$ cat src/rtl/fifo_reader_pkg.sv
// Shared definitions for the FIFO read path: word and buffer sizes used by
// both this reader and the FIFO, plus the reader FSM state encodings.
// No logic; constants and a small sizing helper only.
package fifo_reader_pkg;

    localparam int FIFO_WORD_SIZE_DEF = 10;
    localparam int SKID_DEPTH_DEF     = 2;

    // Reader FSM encodings, kept as plain constants so older blocks that
    // decode the state bits directly keep working.
    localparam int         STATE_W = 2;
    localparam logic [1:0] ST_IDLE = 2'd0;
    localparam logic [1:0] ST_RUN  = 2'd1;
    localparam logic [1:0] ST_HALT = 2'd2;

    // Pointer width for a circular buffer; a depth of 1 still needs one bit.
    function automatic int ptr_w(input int depth);
        return (depth > 1) ? $clog2(depth) : 1;
    endfunction

endpackage

$ cat src/rtl/fifo_rd_skid.sv
// In-order output buffer between the FIFO read port and the downstream handshake.
// Latency: a pushed word is visible on data_out the cycle after the push edge.
// Backpressure: never refuses a push; the caller limits pushes with occupancy.
//
// Ports: clk, reset_L (sync, active-low), push/push_data (capture a word),
//        pop (drop the oldest word), data_out (oldest word, 0 when empty),
//        occupancy (number of stored words).
module fifo_rd_skid
    import fifo_reader_pkg::*;
#(
    parameter  int WIDTH = FIFO_WORD_SIZE_DEF,
    parameter  int DEPTH = SKID_DEPTH_DEF,
    localparam int PTR_W = ptr_w(DEPTH),
    localparam int OCC_W = $clog2(DEPTH + 1)
) (
    input  logic             clk,
    input  logic             reset_L,
    input  logic             push,
    input  logic [WIDTH-1:0] push_data,
    input  logic             pop,
    output logic [WIDTH-1:0] data_out,
    output logic [OCC_W-1:0] occupancy
);

    logic [WIDTH-1:0] mem [DEPTH];
    logic [PTR_W-1:0] rd_ptr;
    logic [PTR_W-1:0] wr_ptr;
    logic             pop_ok;

    function automatic logic [PTR_W-1:0] bump(input logic [PTR_W-1:0] p);
        return (p == PTR_W'(DEPTH - 1)) ? '0 : p + PTR_W'(1);
    endfunction

    // A pop against an empty buffer is ignored so occupancy cannot underflow.
    assign pop_ok = pop && (occupancy != '0);

    always_ff @(posedge clk) begin
        if (!reset_L) begin
            rd_ptr    <= '0;
            wr_ptr    <= '0;
            occupancy <= '0;
        end else begin
            if (push) begin
                wr_ptr <= bump(wr_ptr);
            end
            if (pop_ok) begin
                rd_ptr <= bump(rd_ptr);
            end
            case ({push, pop_ok})
                2'b10:   occupancy <= occupancy + OCC_W'(1);
                2'b01:   occupancy <= occupancy - OCC_W'(1);
                default: occupancy <= occupancy;
            endcase
        end
    end

    // Storage needs no reset: data_out is forced to 0 whenever it is empty.
    always_ff @(posedge clk) begin
        if (push) begin
            mem[wr_ptr] <= push_data;
        end
    end

    assign data_out = (occupancy != '0) ? mem[rd_ptr] : '0;

endmodule

$ cat src/rtl/fifo_reader.sv
// Pulls words from a FIFO read port and presents them on a valid/ready stream.
// Latency: 2 cycles from a fifo_rd_en cycle to valid_out; 1 word/cycle sustained.
// Backpressure: reads stop once buffered plus in-flight words fill the buffer.
//
// Ports: clk, reset_L (sync, active-low), enable (allow new reads),
//        fifo_data_out/fifo_empty_flag/fifo_error_flag/fifo_rd_en (FIFO side),
//        data_out/valid_out/ready_in (downstream), word_count (handshakes,
//        wrapping), error_out (sticky FIFO error).
module fifo_reader
    import fifo_reader_pkg::*;
#(
    parameter int FIFO_WORD_SIZE = FIFO_WORD_SIZE_DEF,
    parameter int SKID_DEPTH     = SKID_DEPTH_DEF,
    parameter int COUNT_SIZE     = 16
) (
    input  logic                      clk,
    input  logic                      reset_L,
    input  logic                      enable,
    input  logic [FIFO_WORD_SIZE-1:0] fifo_data_out,
    input  logic                      fifo_empty_flag,
    input  logic                      fifo_error_flag,
    output logic                      fifo_rd_en,
    output logic [FIFO_WORD_SIZE-1:0] data_out,
    output logic                      valid_out,
    input  logic                      ready_in,
    output logic [COUNT_SIZE-1:0]     word_count,
    output logic                      error_out
);

    localparam int OCC_W = $clog2(SKID_DEPTH + 1);

    logic [STATE_W-1:0]        state;
    logic [STATE_W-1:0]        state_nxt;
    logic                      in_flight;
    logic [OCC_W-1:0]          occupancy;
    logic [FIFO_WORD_SIZE-1:0] skid_dat;
    logic                      pop;
    logic [OCC_W:0]            used;
    logic                      credit_ok;

    fifo_rd_skid #(
        .WIDTH (FIFO_WORD_SIZE),
        .DEPTH (SKID_DEPTH)
    ) u_skid (
        .clk       (clk),
        .reset_L   (reset_L),
        .push      (in_flight),
        .push_data (fifo_data_out),
        .pop       (pop),
        .data_out  (skid_dat),
        .occupancy (occupancy)
    );

    // Outputs are held quiet while reset_L is low so a reset that lands
    // mid-transfer never shows a stale word downstream.
    assign valid_out = reset_L && (occupancy != '0);
    assign data_out  = reset_L ? skid_dat : '0;
    assign pop       = valid_out && ready_in;

    // Slots committed for the next cycle. Counting a same-cycle pop as a
    // freed slot is what lets a two-entry buffer sustain one word per cycle
    // across the two-cycle read latency.
    assign used      = {1'b0, occupancy} + (OCC_W + 1)'(in_flight) - (OCC_W + 1)'(pop);
    assign credit_ok = used < (OCC_W + 1)'(SKID_DEPTH);

    assign fifo_rd_en = reset_L && (state == ST_RUN) && enable
                        && !fifo_empty_flag && credit_ok;

    // An error wins over every other transition, including leaving IDLE.
    always_comb begin
        state_nxt = state;
        if (fifo_error_flag) begin
            state_nxt = ST_HALT;
        end else begin
            case (state)
                ST_IDLE: if (enable)               state_nxt = ST_RUN;
                ST_RUN:  if (!enable && !in_flight) state_nxt = ST_IDLE;
                ST_HALT:                           state_nxt = ST_HALT;
                default:                           state_nxt = ST_IDLE;
            endcase
        end
    end

    always_ff @(posedge clk) begin
        if (!reset_L) begin
            state      <= ST_IDLE;
            in_flight  <= 1'b0;
            word_count <= '0;
            error_out  <= 1'b0;
        end else begin
            state     <= state_nxt;
            // The FIFO returns data the cycle after the pop; remember it so
            // that word is captured whatever state we are in by then.
            in_flight <= fifo_rd_en;
            if (pop) begin
                word_count <= word_count + COUNT_SIZE'(1);
            end
            if (fifo_error_flag) begin
                error_out <= 1'b1;
            end
        end
    end

endmodule

$ cat config.mk
export PLATFORM = asap7
export DESIGN_NAME = fifo_reader
export DESIGN_NICKNAME = d
export VERILOG_FILES = /design/src/rtl/fifo_reader_pkg.sv /design/src/rtl/fifo_rd_skid.sv /design/src/rtl/fifo_reader.sv
export SDC_FILE = /design/constraint.sdc
export NUM_CORES = 1
export LEC_CHECK = 0
export BUFFER_PORTS_ARGS = -buffer_cell BUFx2_ASAP7_75t_R
export CAP_MARGIN = 20
export CORE_UTILIZATION = 30
export CORNER = TC
export CTS_CLUSTER_SIZE = 20
export DETAILED_ROUTE_END_ITERATION = 8
export GPL_TIMING_DRIVEN = 0
export SKIP_LAST_GASP = 1
export SLEW_MARGIN = 20
export SYNTH_ARGS = -nofsm -noshare
export SYNTH_HDL_FRONTEND = slang
export SYNTH_SLANG_ARGS = --single-unit
$ cat constraint.sdc
# times in ps, capacitances in fF
create_clock -name clk -period 230 [get_ports clk]
set_clock_uncertainty 20 [all_clocks]
set_input_delay 46 -clock clk [delete_from_list [all_inputs] [get_ports clk]]
set_output_delay 46 -clock clk [all_outputs]
set_load 2 [all_outputs]
$ cat asap7_excerpts/config.mk
# From asap7/config.mk (excerpt)
# A value set with ?= is a default, which the design's own settings replace.
export DONT_USE_CELLS          = *x1p*_ASAP7* *xp*_ASAP7*
export DONT_USE_CELLS          += SDF* ICG*
export IO_PLACER_H             ?= M4
export IO_PLACER_V             ?= M5
export MIN_ROUTING_LAYER       ?= M2
export MIN_CLK_ROUTING_LAYER   ?= M4
export MAX_ROUTING_LAYER       ?= M7
$ cat asap7_excerpts/tech.lef
# From asap7/lef/asap7_tech_1x_201209.lef (excerpt)
LAYER M2
  TYPE ROUTING ;
  DIRECTION HORIZONTAL ;
  WIDTH 0.018 ;
  PITCH 0.045 0.036 ;
END M2
LAYER M3
  TYPE ROUTING ;
  DIRECTION VERTICAL ;
  PITCH 0.036 ;
  WIDTH 0.018 ;
END M3
LAYER M4
  TYPE ROUTING ;
  DIRECTION HORIZONTAL ;
  PITCH 0.048 ;
  WIDTH 0.024 ;
END M4
LAYER M5
  TYPE ROUTING ;
  DIRECTION VERTICAL ;
  PITCH 0.048 ;
  WIDTH 0.024 ;
END M5
LAYER M6
  TYPE ROUTING ;
  DIRECTION HORIZONTAL ;
  PITCH 0.064 ;
  WIDTH 0.032 ;
END M6
LAYER M7
  TYPE ROUTING ;
  DIRECTION VERTICAL ;
  PITCH 0.064 ;
  WIDTH 0.032 ;
  TYPE ROUTING ;
  DIRECTION VERTICAL ;
END M7
# From asap7/lef/asap7sc7p5t_28_R_1x_220121a.lef (excerpt)
SITE asap7sc7p5t
  CLASS CORE ;
  SIZE 0.054 BY 0.270 ;
END asap7sc7p5t
$ cat asap7_excerpts/setRC.tcl
# From asap7/setRC.tcl (excerpt)
# Resistance in kohm and capacitance in fF, per um of wire. Final timing uses extracted values instead.
set_layer_rc -layer M2 -resistance 4.62311E-02 -capacitance 1.84542E-01
set_layer_rc -layer M3 -resistance 3.63251E-02 -capacitance 1.53955E-01
set_layer_rc -layer M4 -resistance 2.03083E-02 -capacitance 1.89434E-01
set_layer_rc -layer M5 -resistance 1.93005E-02 -capacitance 1.71593E-01
set_layer_rc -layer M6 -resistance 1.18619E-02 -capacitance 1.76146E-01
set_layer_rc -layer M7 -resistance 1.25311E-02 -capacitance 1.47030E-01
set_wire_rc -signal -resistance 3.23151E-02 -capacitance 1.73323E-01
set_wire_rc -clock -resistance 5.13971E-02 -capacitance 1.44549E-01
$ cat asap7_excerpts/cells.lib
/* Parts of the Liberty data used for synthesis and timing (excerpt, values as in the source). It
   holds, for a selection of cell families, the type with the most instances after synthesis of the
   first run. It also covers part of the worst setup path after synthesis of the first run. Delay
   tables are given for some arcs of that path, cut to the rows and columns near its slews and
   loads. The other tables are samples, cut to their first index points. All files have the units
   and conditions of the first. Everything else is left out. */
/* asap7/lib/NLDM/asap7sc7p5t_AO_RVT_TT_nldm_211120.lib.gz */
library (asap7sc7p5t_AO_RVT_TT_nldm_211120) {
  delay_model : table_lookup;
  capacitive_load_unit (1,ff);
  leakage_power_unit : "1pW";
  time_unit : "1ps";
  voltage_unit : "1V";
  input_threshold_pct_fall : 50;
  input_threshold_pct_rise : 50;
  nom_temperature : 25;
  nom_voltage : 0.7;
  output_threshold_pct_fall : 50;
  output_threshold_pct_rise : 50;
  slew_lower_threshold_pct_fall : 10;
  slew_lower_threshold_pct_rise : 10;
  slew_upper_threshold_pct_fall : 90;
  slew_upper_threshold_pct_rise : 90;
  operating_conditions (PVT_0P7V_25C) {
    process : 1;
    temperature : 25;
    voltage : 0.7;
  }
  lu_table_template (delay_template_7x7_x1) {
    variable_1 : input_net_transition;
    variable_2 : total_output_net_capacitance;
  }
  cell (AO21x1_ASAP7_75t_R) {
    area : 0.08748;
    leakage_power () {
      value : 121.333;
    }
    pin (Y) {
      direction : output;
      function : "(A1 * A2) + (B)";
    }
    pin (A1) {
      direction : input;
      capacitance : 0.556025;
    }
    pin (A2) {
      direction : input;
      capacitance : 0.57002;
    }
    pin (B) {
      direction : input;
      capacitance : 0.570737;
    }
  }
  cell (AOI21x1_ASAP7_75t_R) {
    area : 0.11664;
    pin (Y) {
      direction : output;
      function : "(!A1 * !B) + (!A2 * !B)";
      timing () {
        related_pin : "A2";
        timing_sense : negative_unate;
        timing_type : combinational;
        cell_rise (delay_template_7x7_x1) {
          index_1 ("10, 20");
          index_2 ("0.36, 0.72, 1.44");
          values ( \
            "10.205, 11.6247, 14.4887", \
            "12.4691, 14.1163, 17.1697" \
          );
        }
      }
    }
    pin (A1) {
      direction : input;
      capacitance : 1.11252;
    }
    pin (A2) {
      direction : input;
      capacitance : 0.963289;
    }
    pin (B) {
      direction : input;
      capacitance : 1.13437;
    }
  }
}
/* asap7/lib/NLDM/asap7sc7p5t_INVBUF_RVT_TT_nldm_220122.lib.gz */
library (asap7sc7p5t_INVBUF_RVT_TT_nldm_211120) {
  lu_table_template (delay_template_7x7_x1) {
    variable_1 : input_net_transition;
    variable_2 : total_output_net_capacitance;
  }
  cell (BUFx6f_ASAP7_75t_R) {
    area : 0.1458;
    pin (Y) {
      direction : output;
      function : "A";
      timing () {
        related_pin : "A";
        timing_sense : positive_unate;
        timing_type : combinational;
        cell_fall (delay_template_7x7_x1) {
          index_1 ("10, 20, 40, 80");
          index_2 ("2.88, 5.76, 11.52");
          values ( \
            "17.6858, 19.9362, 23.7036", \
            "21.2604, 23.4789, 27.2467", \
            "27.2737, 29.6023, 33.501", \
            "35.5785, 38.1133, 42.1747" \
          );
        }
      }
    }
    pin (A) {
      direction : input;
      capacitance : 1.20287;
    }
  }
  cell (INVx1_ASAP7_75t_R) {
    area : 0.04374;
    leakage_power () {
      value : 51.1588;
    }
    pin (Y) {
      direction : output;
      function : "!A";
    }
    pin (A) {
      direction : input;
      capacitance : 0.619928;
    }
  }
}
/* asap7/lib/NLDM/asap7sc7p5t_SEQ_RVT_TT_nldm_220123.lib */
library (asap7sc7p5t_SEQ_RVT_TT_nldm_220123) {
  lu_table_template (delay_template_7x7) {
    variable_1 : input_net_transition;
    variable_2 : total_output_net_capacitance;
  }
  power_lut_template (passive_power_template_7x1) {
    variable_1 : input_transition_time;
  }
  cell (DFFHQNx1_ASAP7_75t_R) {
    area : 0.2916;
    leakage_power () {
      value : 229.737;
    }
    pin (QN) {
      direction : output;
      function : "IQN";
      timing () {
        related_pin : "CLK";
        timing_sense : non_unate;
        timing_type : rising_edge;
        cell_fall (delay_template_7x7) {
          index_1 ("5, 10, 20");
          index_2 ("0.72, 1.44");
          values ( \
            "45.3965, 50.6291", \
            "47.1353, 52.3665", \
            "50.4067, 55.6394" \
          );
        }
      }
    }
    pin (CLK) {
      direction : input;
      capacitance : 0.474736;
      internal_power () {
        when : "(!D * !QN)";
        fall_power (passive_power_template_7x1) {
          index_1 ("5, 10");
          values ( \
            "0.573837, 0.570405" \
          );
        }
      }
    }
    pin (D) {
      direction : input;
      capacitance : 0.558822;
    }
    ff (IQN,IQNN) {
      clocked_on : "CLK";
      next_state : "!D";
    }
  }
}
/* asap7/lib/NLDM/asap7sc7p5t_SIMPLE_RVT_TT_nldm_211120.lib.gz */
library (asap7sc7p5t_SIMPLE_RVT_TT_nldm_211120) {
  lu_table_template (delay_template_7x7_x1) {
    variable_1 : input_net_transition;
    variable_2 : total_output_net_capacitance;
  }
  cell (AND2x4_ASAP7_75t_R) {
    area : 0.1458;
    pin (Y) {
      direction : output;
      function : "(A * B)";
      timing () {
        related_pin : "A";
        timing_sense : positive_unate;
        timing_type : combinational;
        cell_fall (delay_template_7x7_x1) {
          index_1 ("10, 20, 40");
          index_2 ("2.88, 5.76, 11.52");
          values ( \
            "21.0385, 24.1266, 29.4089", \
            "24.7494, 27.8549, 33.1097", \
            "31.4456, 34.5488, 39.899" \
          );
        }
      }
    }
    pin (A) {
      direction : input;
      capacitance : 1.02282;
    }
    pin (B) {
      direction : input;
      capacitance : 0.986417;
    }
  }
  cell (NOR2x1_ASAP7_75t_R) {
    area : 0.08748;
    leakage_power () {
      value : 82.0628;
    }
    pin (Y) {
      direction : output;
      function : "(!A * !B)";
    }
    pin (A) {
      direction : input;
      capacitance : 1.00136;
    }
    pin (B) {
      direction : input;
      capacitance : 1.01718;
    }
  }
  cell (OR4x1_ASAP7_75t_R) {
    area : 0.10206;
    pin (Y) {
      direction : output;
      function : "(A) + (B) + (C) + (D)";
      timing () {
        related_pin : "B";
        timing_sense : positive_unate;
        timing_type : combinational;
        cell_fall (delay_template_7x7_x1) {
          index_1 ("5, 10, 20");
          index_2 ("0.72, 1.44");
          values ( \
            "34.338, 38.4063", \
            "35.3552, 39.434", \
            "37.5363, 41.6042" \
          );
        }
      }
    }
    pin (A) {
      direction : input;
      capacitance : 0.596175;
    }
    pin (B) {
      direction : input;
      capacitance : 0.551855;
    }
    pin (C) {
      direction : input;
      capacitance : 0.547777;
    }
    pin (D) {
      direction : input;
      capacitance : 0.567232;
    }
  }
  cell (OR4x2_ASAP7_75t_R) {
    area : 0.11664;
    pin (Y) {
      direction : output;
      function : "(A) + (B) + (C) + (D)";
      timing () {
        related_pin : "D";
        timing_sense : positive_unate;
        timing_type : combinational;
        cell_fall (delay_template_7x7_x1) {
          index_1 ("5, 10, 20");
          index_2 ("2.88, 5.76, 11.52");
          values ( \
            "50.1401, 57.5439, 69.523", \
            "51.2015, 58.6112, 70.5957", \
            "53.0483, 60.4721, 72.4576" \
          );
        }
      }
    }
    pin (A) {
      direction : input;
      capacitance : 0.594252;
    }
    pin (B) {
      direction : input;
      capacitance : 0.551577;
    }
    pin (C) {
      direction : input;
      capacitance : 0.548324;
    }
    pin (D) {
      direction : input;
      capacitance : 0.565738;
    }
  }
}
## The excerpt's cells in the synthesized netlist of the first run

Cells by type:

| cell | count | area of all instances (um^2) |
|---|---|---|
| DFFHQNx1 | 45 | 13.122 |
| INVx1 | 36 | 1.575 |
| AO21x1 | 28 | 2.449 |
| NOR2x1 | 25 | 2.187 |
| OR4x1 | 6 | 0.612 |
| BUFx6f | 3 | 0.437 |
| AOI21x1 | 3 | 0.350 |
| AND2x4 | 1 | 0.146 |
| OR4x2 | 1 | 0.117 |
| types not in the excerpt (16) | 95 | 9.754 |
| total | 243 | 30.749 |

## Worst setup path after synthesis of the first run, arc by arc

OpenSTA, ideal clock, no wires.

- Path type: reg2reg
- Launch clock arrival: 0.0 ps

Arcs:

| cell | timing arc | transitions | input transition (ps) | output load (fF) | cell delay (ps) | output arrival (ps) |
|---|---|---|---|---|---|---|
| DFFHQNx1 | CLK -> QN | rise -> fall | 0.0 | 1.20 | 47.2 | 47.2 |
| BUFx6f | A -> Y | fall -> fall | 22.9 | 6.20 | 24.7 | 71.8 |
| AND2x4 | A -> Y | fall -> fall | 12.0 | 0.57 | 19.3 | 91.1 |
| OR4x2 | D -> Y | fall -> fall | 6.0 | 4.08 | 53.5 | 144.6 |
| BUFx6f | A -> Y | fall -> fall | 26.8 | 7.89 | 27.0 | 171.6 |
| OR4x1 | B -> Y | fall -> fall | 14.1 | 0.96 | 37.6 | 209.2 |
| AOI21x1 | A2 -> Y | fall -> rise | 15.9 | 0.56 | 12.4 | 221.6 |

- Data arrival time: 221.6 ps
- Data required time: 189.2 ps
- Slack: -32.4 ps

==> flow_metrics.tcl, run 1 <==
set metrics [dict create \
    m4_usage_pct 2.311 \
    grt_start_max_net_pins 15 \
    nFillCells 538 \
    cts_root_buf "BUFx2" \
    area_delta_synth_final_pct 40.26 \
    min_path_cells 3 \
    dieArea_um2 147.0 \
    grt_use_m3_pct 10.75 \
    drtIter0Drc 59 \
    crit_slowest_cell "DFFHQNx1" \
    synth-compound-area-share_pct 20.91 \
    ys_types 25 \
    start_util_pct 30.48 \
    drv_cap 0 \
    ant_nets 0 \
    m2_usage_pct 12.23 \
    cpPeakStageDelay_ps 63 \
    mostFrequentLayoutCells "BUFx2 (58), DFFHQNx1 (45), BUFx3 (37), INVx1 (30), AO21x1 (28)" \
    period_share_pct 142.7 \
    reg2reg_from "u_skid.occupancy[0]$_SDFFE_PN0P_" \
    crit_chain "BUFx6f -> INVx2 -> OR5x1 -> OA211x2 -> OA21x2 -> BUFx6f" \
    cp-end-kind "output pin" \
    cts_tree "done" \
    vias 2401 \
    core.rowCount 37 \
    grt_use_total_pct 5.475 \
    critical_path_buf_inv_count 3 \
    grt-busiest-layer "M2" \
    synthesis.nets 259 \
    fin_util_pct 42.75 \
    final_common_cell "BUFx2" \
    boundaryPins 45 \
    timing.hold.ws_ps 2.882 \
    synth_comb_area_leader "simple AND/OR/NAND/NOR gates" \
    fmax_ghz 3.048 \
    grt_pass1_wl_um 1054 \
    holdPathEnd "u_skid.mem[1][0]$_DFFE_PP_" \
    setup_tns_ps -2010 \
    status "finished, violations left" \
    r2r_setup_slack_ps -83 \
    diodes 0 \
    cp_max_fo 3 \
    gp_congestion 0.4912 \
    max-vdd-ir-drop_uv 3746 \
    die_height_um 12.12 \
    clk_latency_ps 57 \
    cts.htree.levels 2 \
    yosys_warnings 1 \
    min_period_ps 328.1 \
    synth-seq-cells 45 \
    cp.required_ps 164 \
    drc 0 \
    violations "setup timing" \
    seq_area_um2 13.12 \
    final-hold-violation-count 0 \
    vias_per_cell 5.676 \
    setup_viol 34 \
    relSlewSlack_pct 80.62 \
    routed_wl_um 652 \
    chipWidth_um 12.12 \
    coreArea_um2 100.9 \
    mappedNetlistArea_um2 30.75 \
    synth-adder-area-share_pct 0 \
    worst_slew_pin_slew_ps 62.01 \
    dpl.hpwl_um 420.4 \
    port_buffers 44 \
    cp-start-kind "flip-flop" \
    drv_slew 0 \
    crit_arrival_ps 262 \
    routedWlPerCell_um 1.541 \
    grt-ovfl-total 0 \
    synthCells 243 \
    cts_buffer_depth 2 \
    total_power_uw 398.7 \
    critPathTopFamily "flip-flops" \
    drtPass1Iterations 3 \
    crit_top_cell "BUFx6f" \
    worstRegToRegCells 8 \
    syn_avg_cell_area_um2 0.1265 \
    hp-start "fifo_data_out[0]" \
    multi_input_area_um2 15.10 \
    ys_seq_area_share_pct 42.67 \
    rsz0062_at_grt "true" \
    power_density_nw_per_um2 9244 \
    numCtsBuffers 5 \
    clk_pin_slew_ps 44 \
    crit_type "flip-flop to output pin" \
    grt_pass1_vias 2334 \
    drive_above_1_share_pct 50.43 \
    r2r_end "word_count[13]$_SDFFE_PN0P_" \
    yosys.area_share.xor_xnor_pct 2.086 \
    yosys.area_share.simple_pct 24.89 \
    clkSinkCount 45 \
    p_leak_uw 0.05045 \
    setup_ws_ps -98.11 \
    layout.nets 364 \
    hold_class "input pin to flip-flop" \
]
==> per-stage QoR <==
| step | instance area (um^2) | instances | setup slack (ps) |
|---|---|---|---|
| 6_report | 43.13 | 423 | -98.11 |
| 5_1_grt | 43.13 | 423 | -110.4 |
| 3_5_place_dp | 36.44 | 361 | -51.25 |
| 2_1_floorplan | 31.07 | 243 | -31.42 |
| 4_1_cts | 41.16 | 408 | -102.6 |
| 3_3_place_gp | 36.44 | 361 | -50.20 |
==> cell type report <==
cell class | count | area share [%]
buffer | 15 | 3.854
clock buffer | 6 | 1.014
timing repair buffer | 98 | 20.42
clock inverter | 2 | 0.4057
tap | 74 | 5.003
multi-input combinational | 147 | 35.02
sequential | 45 | 30.43
inverter | 36 | 3.854
==> power by group <==
| part | internal [uW] | leakage (uW) | switching [uW] |
|---|---|---|---|
| Sequential | 242 | 0.00992 | 6.22 |
| Combinational | 24.3 | 0.0399 | 15.7 |
| Clock | 31.2 | 0.000614 | 79.2 |
==> kinds of logic after synthesis <==
group           Yosys count
xor+xnor                  4
compound gates           60
flops                    45
buf+inv                  51
simple gates             83
==> synth_stat cells <==
cell / instances / share of area [%]
OA21x2: 6 / 2.0
AO21x1: 28 / 8.0
XNOR2x2: 4 / 2.1
AND2x4: 1 / 0.47
BUFx6f: 3 / 1.4
NAND2x1: 12 / 3.4
INVx1: 36 / 5.1
AND3x1: 6 / 1.7
OAI21x1: 6 / 2.3
AOI21x1: 3 / 1.1
OA211x2: 14 / 5.3
AND2x2: 10 / 2.8
OR3x1: 7 / 2.0
OA31x2: 1 / 0.71
BUFx3: 1 / 0.28
AND4x1: 5 / 1.7
BUFx2: 11 / 2.6
OR4x1: 6 / 2.0
OR4x2: 1 / 0.38
NOR2x1: 25 / 7.1
AO31x2: 2 / 1.5
AND5x1: 4 / 1.5
OR2x2: 5 / 1.4
DFFHQNx1: 45 / 43
OR5x1: 1 / 0.38
==> worst max path at each step <==
| stage | startpoint | endpoint | slack, ps | cells after the start |
|---|---|---|---|---|
| after floorplan | u_skid.occupancy[0]$_SDFFE_PN0P_ | word_count[11]$_SDFFE_PN0P_ | -31 | 6 |
| after global placement | reset_L | fifo_rd_en | -50 | 6 |
| after detailed placement | reset_L | fifo_rd_en | -51 | 6 |
| after CTS | u_skid.occupancy[0]$_SDFFE_PN0P_ | fifo_rd_en | -103 | 6 |
| after global routing | u_skid.occupancy[0]$_SDFFE_PN0P_ | fifo_rd_en | -110 | 6 |
| final | u_skid.occupancy[0]$_SDFFE_PN0P_ | fifo_rd_en | -98 | 6 |
==> per-layer routing <==
layer | wire, um | share of wire [%]
M3 | 311 | 48
M7 | 0 | 0
M6 | 0 | 0
M4 | 57 | 8.7
M2 | 265 | 41
M5 | 18 | 2.8
==> repair_timing <==
action / in CTS / in global routing
pin swaps: 4 / 7
setup buffers: 13 / 12
endpoints found under the setup margin: 48 / 49
hold buffers: 23 / 3
hold endpoints to repair: 24 / 4
cloned: 3 / 0
gates resized for setup: 41 / 22
==> sequential cells by signal (all words and copies together), names as in the netlist, named ones only <==
signal            cells
in_flight             1
u_skid.rd_ptr         1
word_count           16
u_skid.wr_ptr         1
u_skid.occupancy      2
error_out             1
state                 2
u_skid.mem           20
==> tightest hold or removal path, cell delays in order <==
cell and delay (ps):
BUFx2 15, BUFx2 18, AO21x1 20
No activity file was read; power rests on OpenSTA's default activity.
==> run 2: changes to the inputs <==
Settings changed: CELL_PAD_IN_SITES_DETAIL_PLACEMENT set to 0, CELL_PAD_IN_SITES_GLOBAL_PLACEMENT set to 1, PLACE_DENSITY_LB_ADDON set to 0.1.
==> run 2 against run 1 <==
Cell area increased by 2.1%; combinational power about the same; first-iteration DRC count decreased by 44%; largest cell class unchanged; the flow still finishes with violations (setup timing); clock power increased by 18%; sequential power about the same; worst setup slack improved by 1.5 ps; utilization increased by 0.91 points.
==> flow_metrics.tcl, run 2 (same netlist as run 1, synthesis figures left out) <==
set metrics [dict create \
    vias_per_cell 5.738 \
    netSwitchingFraction_pct 24.04 \
    period_share_pct 142.0 \
    m4_usage_pct 1.532 \
    fin_util_pct 43.66 \
    fin_area_um2 44.05 \
    largestRegisters "u_skid.mem x20, word_count x16" \
    mostFrequentLayoutCells "BUFx2 (58), BUFx3 (45), DFFHQNx1 (45), INVx1 (31), AO21x1 (28)" \
    routed_wl_um 682 \
    setup_tns_ps -1864 \
    cts_tree "done" \
    m2_usage_pct 14.35 \
    setup_viol 32 \
    cpPeakStageDelay_ps 61 \
    place_area_um2 36.44 \
    vias 2479 \
    p_leak_uw 0.05233 \
    status "finished, violations left" \
    numCtsBuffers 5 \
    power_frac_clock_pct 31.0 \
    relSlewSlack_pct 83.07 \
    p_seq_share_pct 59.4 \
    min_period_ps 326.6 \
    drv_cap 0 \
    setup_ws_ps -96.65 \
    intPower_uw 317.6 \
    cts_buffer_depth 2 \
    drv_slew 0 \
    rsz0062_at_grt "true" \
    worst_slew_pin_slew_ps 54.16 \
    violations "setup timing" \
    layout.nets 373 \
    crit_type "flip-flop to output pin" \
    final-hold-violation-count 0 \
    clk_pin_slew_ps 44 \
    grt-ovfl-total 0 \
    gp_congestion 0.5021 \
    dieArea_um2 147.0 \
    port_buffers 44 \
    drc 0 \
    drtPass1Iterations 2 \
    grt_start_max_net_pins 15 \
    drive_above_1_share_pct 51.40 \
    timing.hold.ws_ps 11.48 \
    cts.htree.levels 2 \
    grt_pass1_vias 2372 \
    diodes 0 \
    boundaryPins 45 \
    core.rowCount 37 \
    grt-busiest-layer "M2" \
    cp-start-kind "flip-flop" \
    largest-register "u_skid.mem" \
    comb_power_share_pct 9.6 \
    final_common_cell "BUFx2" \
    die_height_um 12.12 \
    area_delta_synth_final_pct 43.24 \
    routedWlPerCell_um 1.579 \
    drtIter0Drc 33 \
    nFillCells 558 \
    clk_latency_ps 57 \
    power_switching_uw 100.5 \
    crit_arrival_ps 261 \
    chipWidth_um 12.12 \
    coreArea_um2 100.9 \
    crit_chain "BUFx6f -> OR5x1 -> OA211x2 -> OA21x2 -> BUFx6f" \
    cp_max_fo 3 \
    crit_top_cell "BUFx6f" \
    cp.required_ps 164 \
    clkSinkCount 45 \
    hold_class "input pin to flip-flop" \
    fmax_ghz 3.061 \
    crit_slowest_cell "DFFHQNx1" \
    grt_use_total_pct 5.850 \
    largest_register_ffs 20 \
    ant_nets 0 \
    grt_use_m3_pct 10.75 \
    power_density_nw_per_um2 9495 \
    grt_pass1_wl_um 1106 \
    start_util_pct 30.48 \
    max-vdd-ir-drop_uv 2885 \
    cts_root_buf "BUFx2" \
    dpl.hpwl_um 445.3 \
    cp-end-kind "output pin" \
]
==> run 2: changes by cell type in the layout (fill, tap and decap cells not counted), sizes merged <==
cell  previous run  this run
BUF            119       129
INV             38        37
==> run 2: area by class of cell <==
cell class | instances | area, um^2 | share of cell area (%)
multi-input combinational | 147 | 15.10 | 34.29
sequential | 45 | 13.12 | 29.79
timing repair buffer | 107 | 9.477 | 21.52
tap | 74 | 2.158 | 4.899
buffer | 15 | 1.735 | 3.939
inverter | 36 | 1.662 | 3.774
clock buffer | 7 | 0.6853 | 1.556
clock inverter | 1 | 0.1021 | 0.2317
==> run 2: worst max-delay path: cells and delay by family (launching register included) <==
family	cells	cell delay (ps)
flops	1	61
compound gates	2	59
simple gates	1	43
buf+inv	2	40
==> run 2: path summary, 6_finish.rpt <==
check	start	to	slack, ps	cells after the start
worst max-delay path	u_skid.occupancy[1]$_SDFFE_PN0P_	fifo_rd_en	-97	5
worst min-delay path	ready_in	u_skid.occupancy[1]$_SDFFE_PN0P_	11	4
worst max register to register	u_skid.occupancy[1]$_SDFFE_PN0P_	word_count[13]$_SDFFE_PN0P_	-74	8
worst min register to register	word_count[11]$_SDFFE_PN0P_	word_count[11]$_SDFFE_PN0P_	35	1
==> run 2: power by group through the flow <==
stage / clock network [uW] / logic (uW) / registers (uW)
2_1_floorplan: 0 / 23.0 / 259
3_3_place_gp: 0 / 31.4 / 259
3_5_place_dp: 0 / 31.4 / 259
4_1_cts: 135 / 39.1 / 248
5_1_grt: 139 / 42.4 / 249
6_report: 130 / 40.1 / 248
==> run 2: repair_timing <==
| item | 4_1_cts | 5_1_grt |
|---|---|---|
| pin swaps | 4 | 7 |
| endpoints found under the hold margin | 24 | 3 |
| hold buffers | 24 | 3 |
| gates cloned | 3 | 1 |
| setup endpoints to repair | 52 | 62 |
| setup buffers | 21 | 12 |
| resized for setup | 42 | 26 |
==> run 2: per-stage QoR <==
stage / instances / worst slack [ps] / total power (uW)
floorplan: 243 / -31.42 / 281.7
global placement: 361 / -50.75 / 290.6
detailed placement: 361 / -51.59 / 290.5
CTS: 417 / -99.77 / 422.0
global route: 432 / -105.1 / 430.7
finish: 432 / -96.65 / 418.2
==> run 2: layer usage <==
| layer | part of all wire, % | routed length [um] |
|---|---|---|
| M4 | 5.9 | 40 |
| M7 | 0 | 0 |
| M5 | 3.5 | 24 |
| M3 | 44 | 301 |
| M6 | 0 | 0 |
| M2 | 46 | 316 |
==> run 3: changes to the inputs <==
Settings changed: REMOVE_ABC_BUFFERS set to 1.
==> run 3 against run 2 <==
The flow still finishes with violations (setup timing); total power rose by 12%; critical path depth rose by 1; sequential share of layout area rose by 1.8 points; hold slack got worse by 7.9 ps; global-route usage fell by 0.42 points; utilization fell by 2.3 points; maximum frequency fell by 1.5%; flip-flop and latch count did not move; sequential power barely moved; first-iteration DRC count rose by 88%; non-clock buffer count fell by 20; critical endpoint unchanged; largest power group unchanged; highest routed layer unchanged.
==> flow_metrics.tcl, run 3 (same netlist as run 1, synthesis figures left out) <==
set metrics [dict create \
    status "finished, violations left" \
    violations "setup timing" \
    chipWidth_um 12.12 \
    gp_congestion 0.4884 \
    cts_tree "done" \
    relSlewSlack_pct 70.28 \
    cp-end-kind "output pin" \
    grt_use_total_pct 5.425 \
    drtPass1Iterations 3 \
    worst_slew_pin_slew_ps 95.10 \
    final_common_cell "BUFx2" \
    place_inst 346 \
    routed_wl_um 628 \
    clk_latency_ps 55 \
    crit_arrival_ps 266 \
    grt_start_max_net_pins 31 \
    multi_input_area_um2 14.96 \
    area_delta_synth_final_pct 35.75 \
    crit_start "u_skid.occupancy[0]$_SDFFE_PN0P_" \
    vias 2305 \
    min_period_ps 331.6 \
    largest-register "u_skid.mem" \
    die_height_um 12.12 \
    diodes 0 \
    top_layer "M5" \
    seq_area_um2 13.18 \
    numCtsBuffers 5 \
    boundaryPins 45 \
    period_share_pct 144.2 \
    cp-start-kind "flip-flop" \
    wl_m3_um 280 \
    clkSinkCount 45 \
    layout.nets 353 \
    grt_pass1_vias 2291 \
    largest_register_ffs 20 \
    cts_buffer_depth 2 \
    core.rowCount 37 \
    m2Wirelength_um 286 \
    dpl.hpwl_um 387.6 \
    fin_util_pct 41.38 \
    hp-start "fifo_data_out[3]" \
    vias_per_cell 5.595 \
    drv_cap 0 \
    rsz0062_at_grt "true" \
    setup_viol 34 \
    drc 0 \
    setup_ws_ps -101.6 \
    port_buffers 44 \
    mostFrequentLayoutCells "BUFx2 (63), DFFHQNx1 (41), BUFx3 (35), INVx1 (30), AO21x1 (28)" \
    hold_class "input pin to flip-flop" \
    crit_type "flip-flop to output pin" \
    wl_m4_um 38 \
    drv_slew 0 \
    cts.htree.levels 2 \
    cts_root_buf "BUFx2" \
    reg2reg_from "u_skid.occupancy[0]$_SDFFE_PN0P_" \
    drtIter0Drc 62 \
    setup_tns_ps -1604 \
    ant_nets 0 \
    cp_max_fo 2 \
    drive_above_1_share_pct 49.41 \
    cp.required_ps 164 \
    pre_cts_ws_ps -112.6 \
    start_util_pct 30.48 \
    grt-ovfl-total 0 \
    fmax_ghz 3.016 \
    routedWlPerCell_um 1.524 \
    clk_pin_slew_ps 41 \
    dieArea_um2 147.0 \
    grt_pass1_wl_um 1043 \
    coreArea_um2 100.9 \
    nFillCells 561 \
    largestRegisters "u_skid.mem x20, word_count x16" \
    p_leak_uw 0.04621 \
    final-hold-violation-count 0 \
    power_density_nw_per_um2 11210 \
    timing.hold.ws_ps 3.581 \
    stdcell_count 412 \
    max-vdd-ir-drop_uv 3737 \
]
-- run 3: changes by cell type in the layout (fill, tap and decap cells not counted), sizes merged --
cell / previous run / this run
BUF: 129 / 110
INV: 37 / 36
-- run 3: power by group --
group          internal [uW]  switching, uW  leakage (uW)
combinational           23.5           15.1        0.0344
clock                    102           79.7       0.00167
sequential               242           6.28        0.0101
-- run 3: layout make-up --
| cell class | count | share of cell area [%] |
|---|---|---|
| inverter | 36 | 3.982 |
| multi-input combinational | 147 | 35.84 |
| sequential | 45 | 31.58 |
| tap | 74 | 5.169 |
| clock buffer | 8 | 2.899 |
| timing repair buffer | 102 | 20.54 |
-- run 3: repair_timing --
item | 4_1_cts | 5_1_grt
resized for setup | 28 | 13
endpoints found under the hold margin | 24 | 7
endpoints found under the setup margin | 66 | 46
pin swaps | 9 | 10
hold buffers | 21 | 6
setup buffers | 25 | 8
-- run 3: critical path: stages, from the launching register on --
cell	delay (ps)
DFFHQNx2	67
BUFx3	22
INVx1	7
OR5x1	37
OA211x2	38
OA21x2	19
BUFx3	19
-- run 3: final timing paths --
kind                                                     to  slack, ps  depth (start not counted)
worst max register to register  word_count[11]$_SDFFE_PN0P_        -67                          7
worst min-delay path             u_skid.mem[1][3]$_DFFE_PP_          4                          3
worst min register to register        state[0]$_SDFFE_PP0P_         38                          1
worst max-delay path                             fifo_rd_en       -102                          6
-- run 3: metal layers --
layer,global-route usage [%],up-vias
M7,0,-
M6,0,0
M5,1.751,0
M4,1.881,25
M3,10.21,81
M2,12.76,1205
M1,-,994
-- run 3: metrics by stage --
step	power (uW)	instance area, um^2
3_5_place_dp	289.0	34.79
6_report	468.1	41.74
3_3_place_gp	289.1	34.79
2_1_floorplan	278.8	29.42
4_1_cts	470.6	40.55
5_1_grt	481.6	41.74
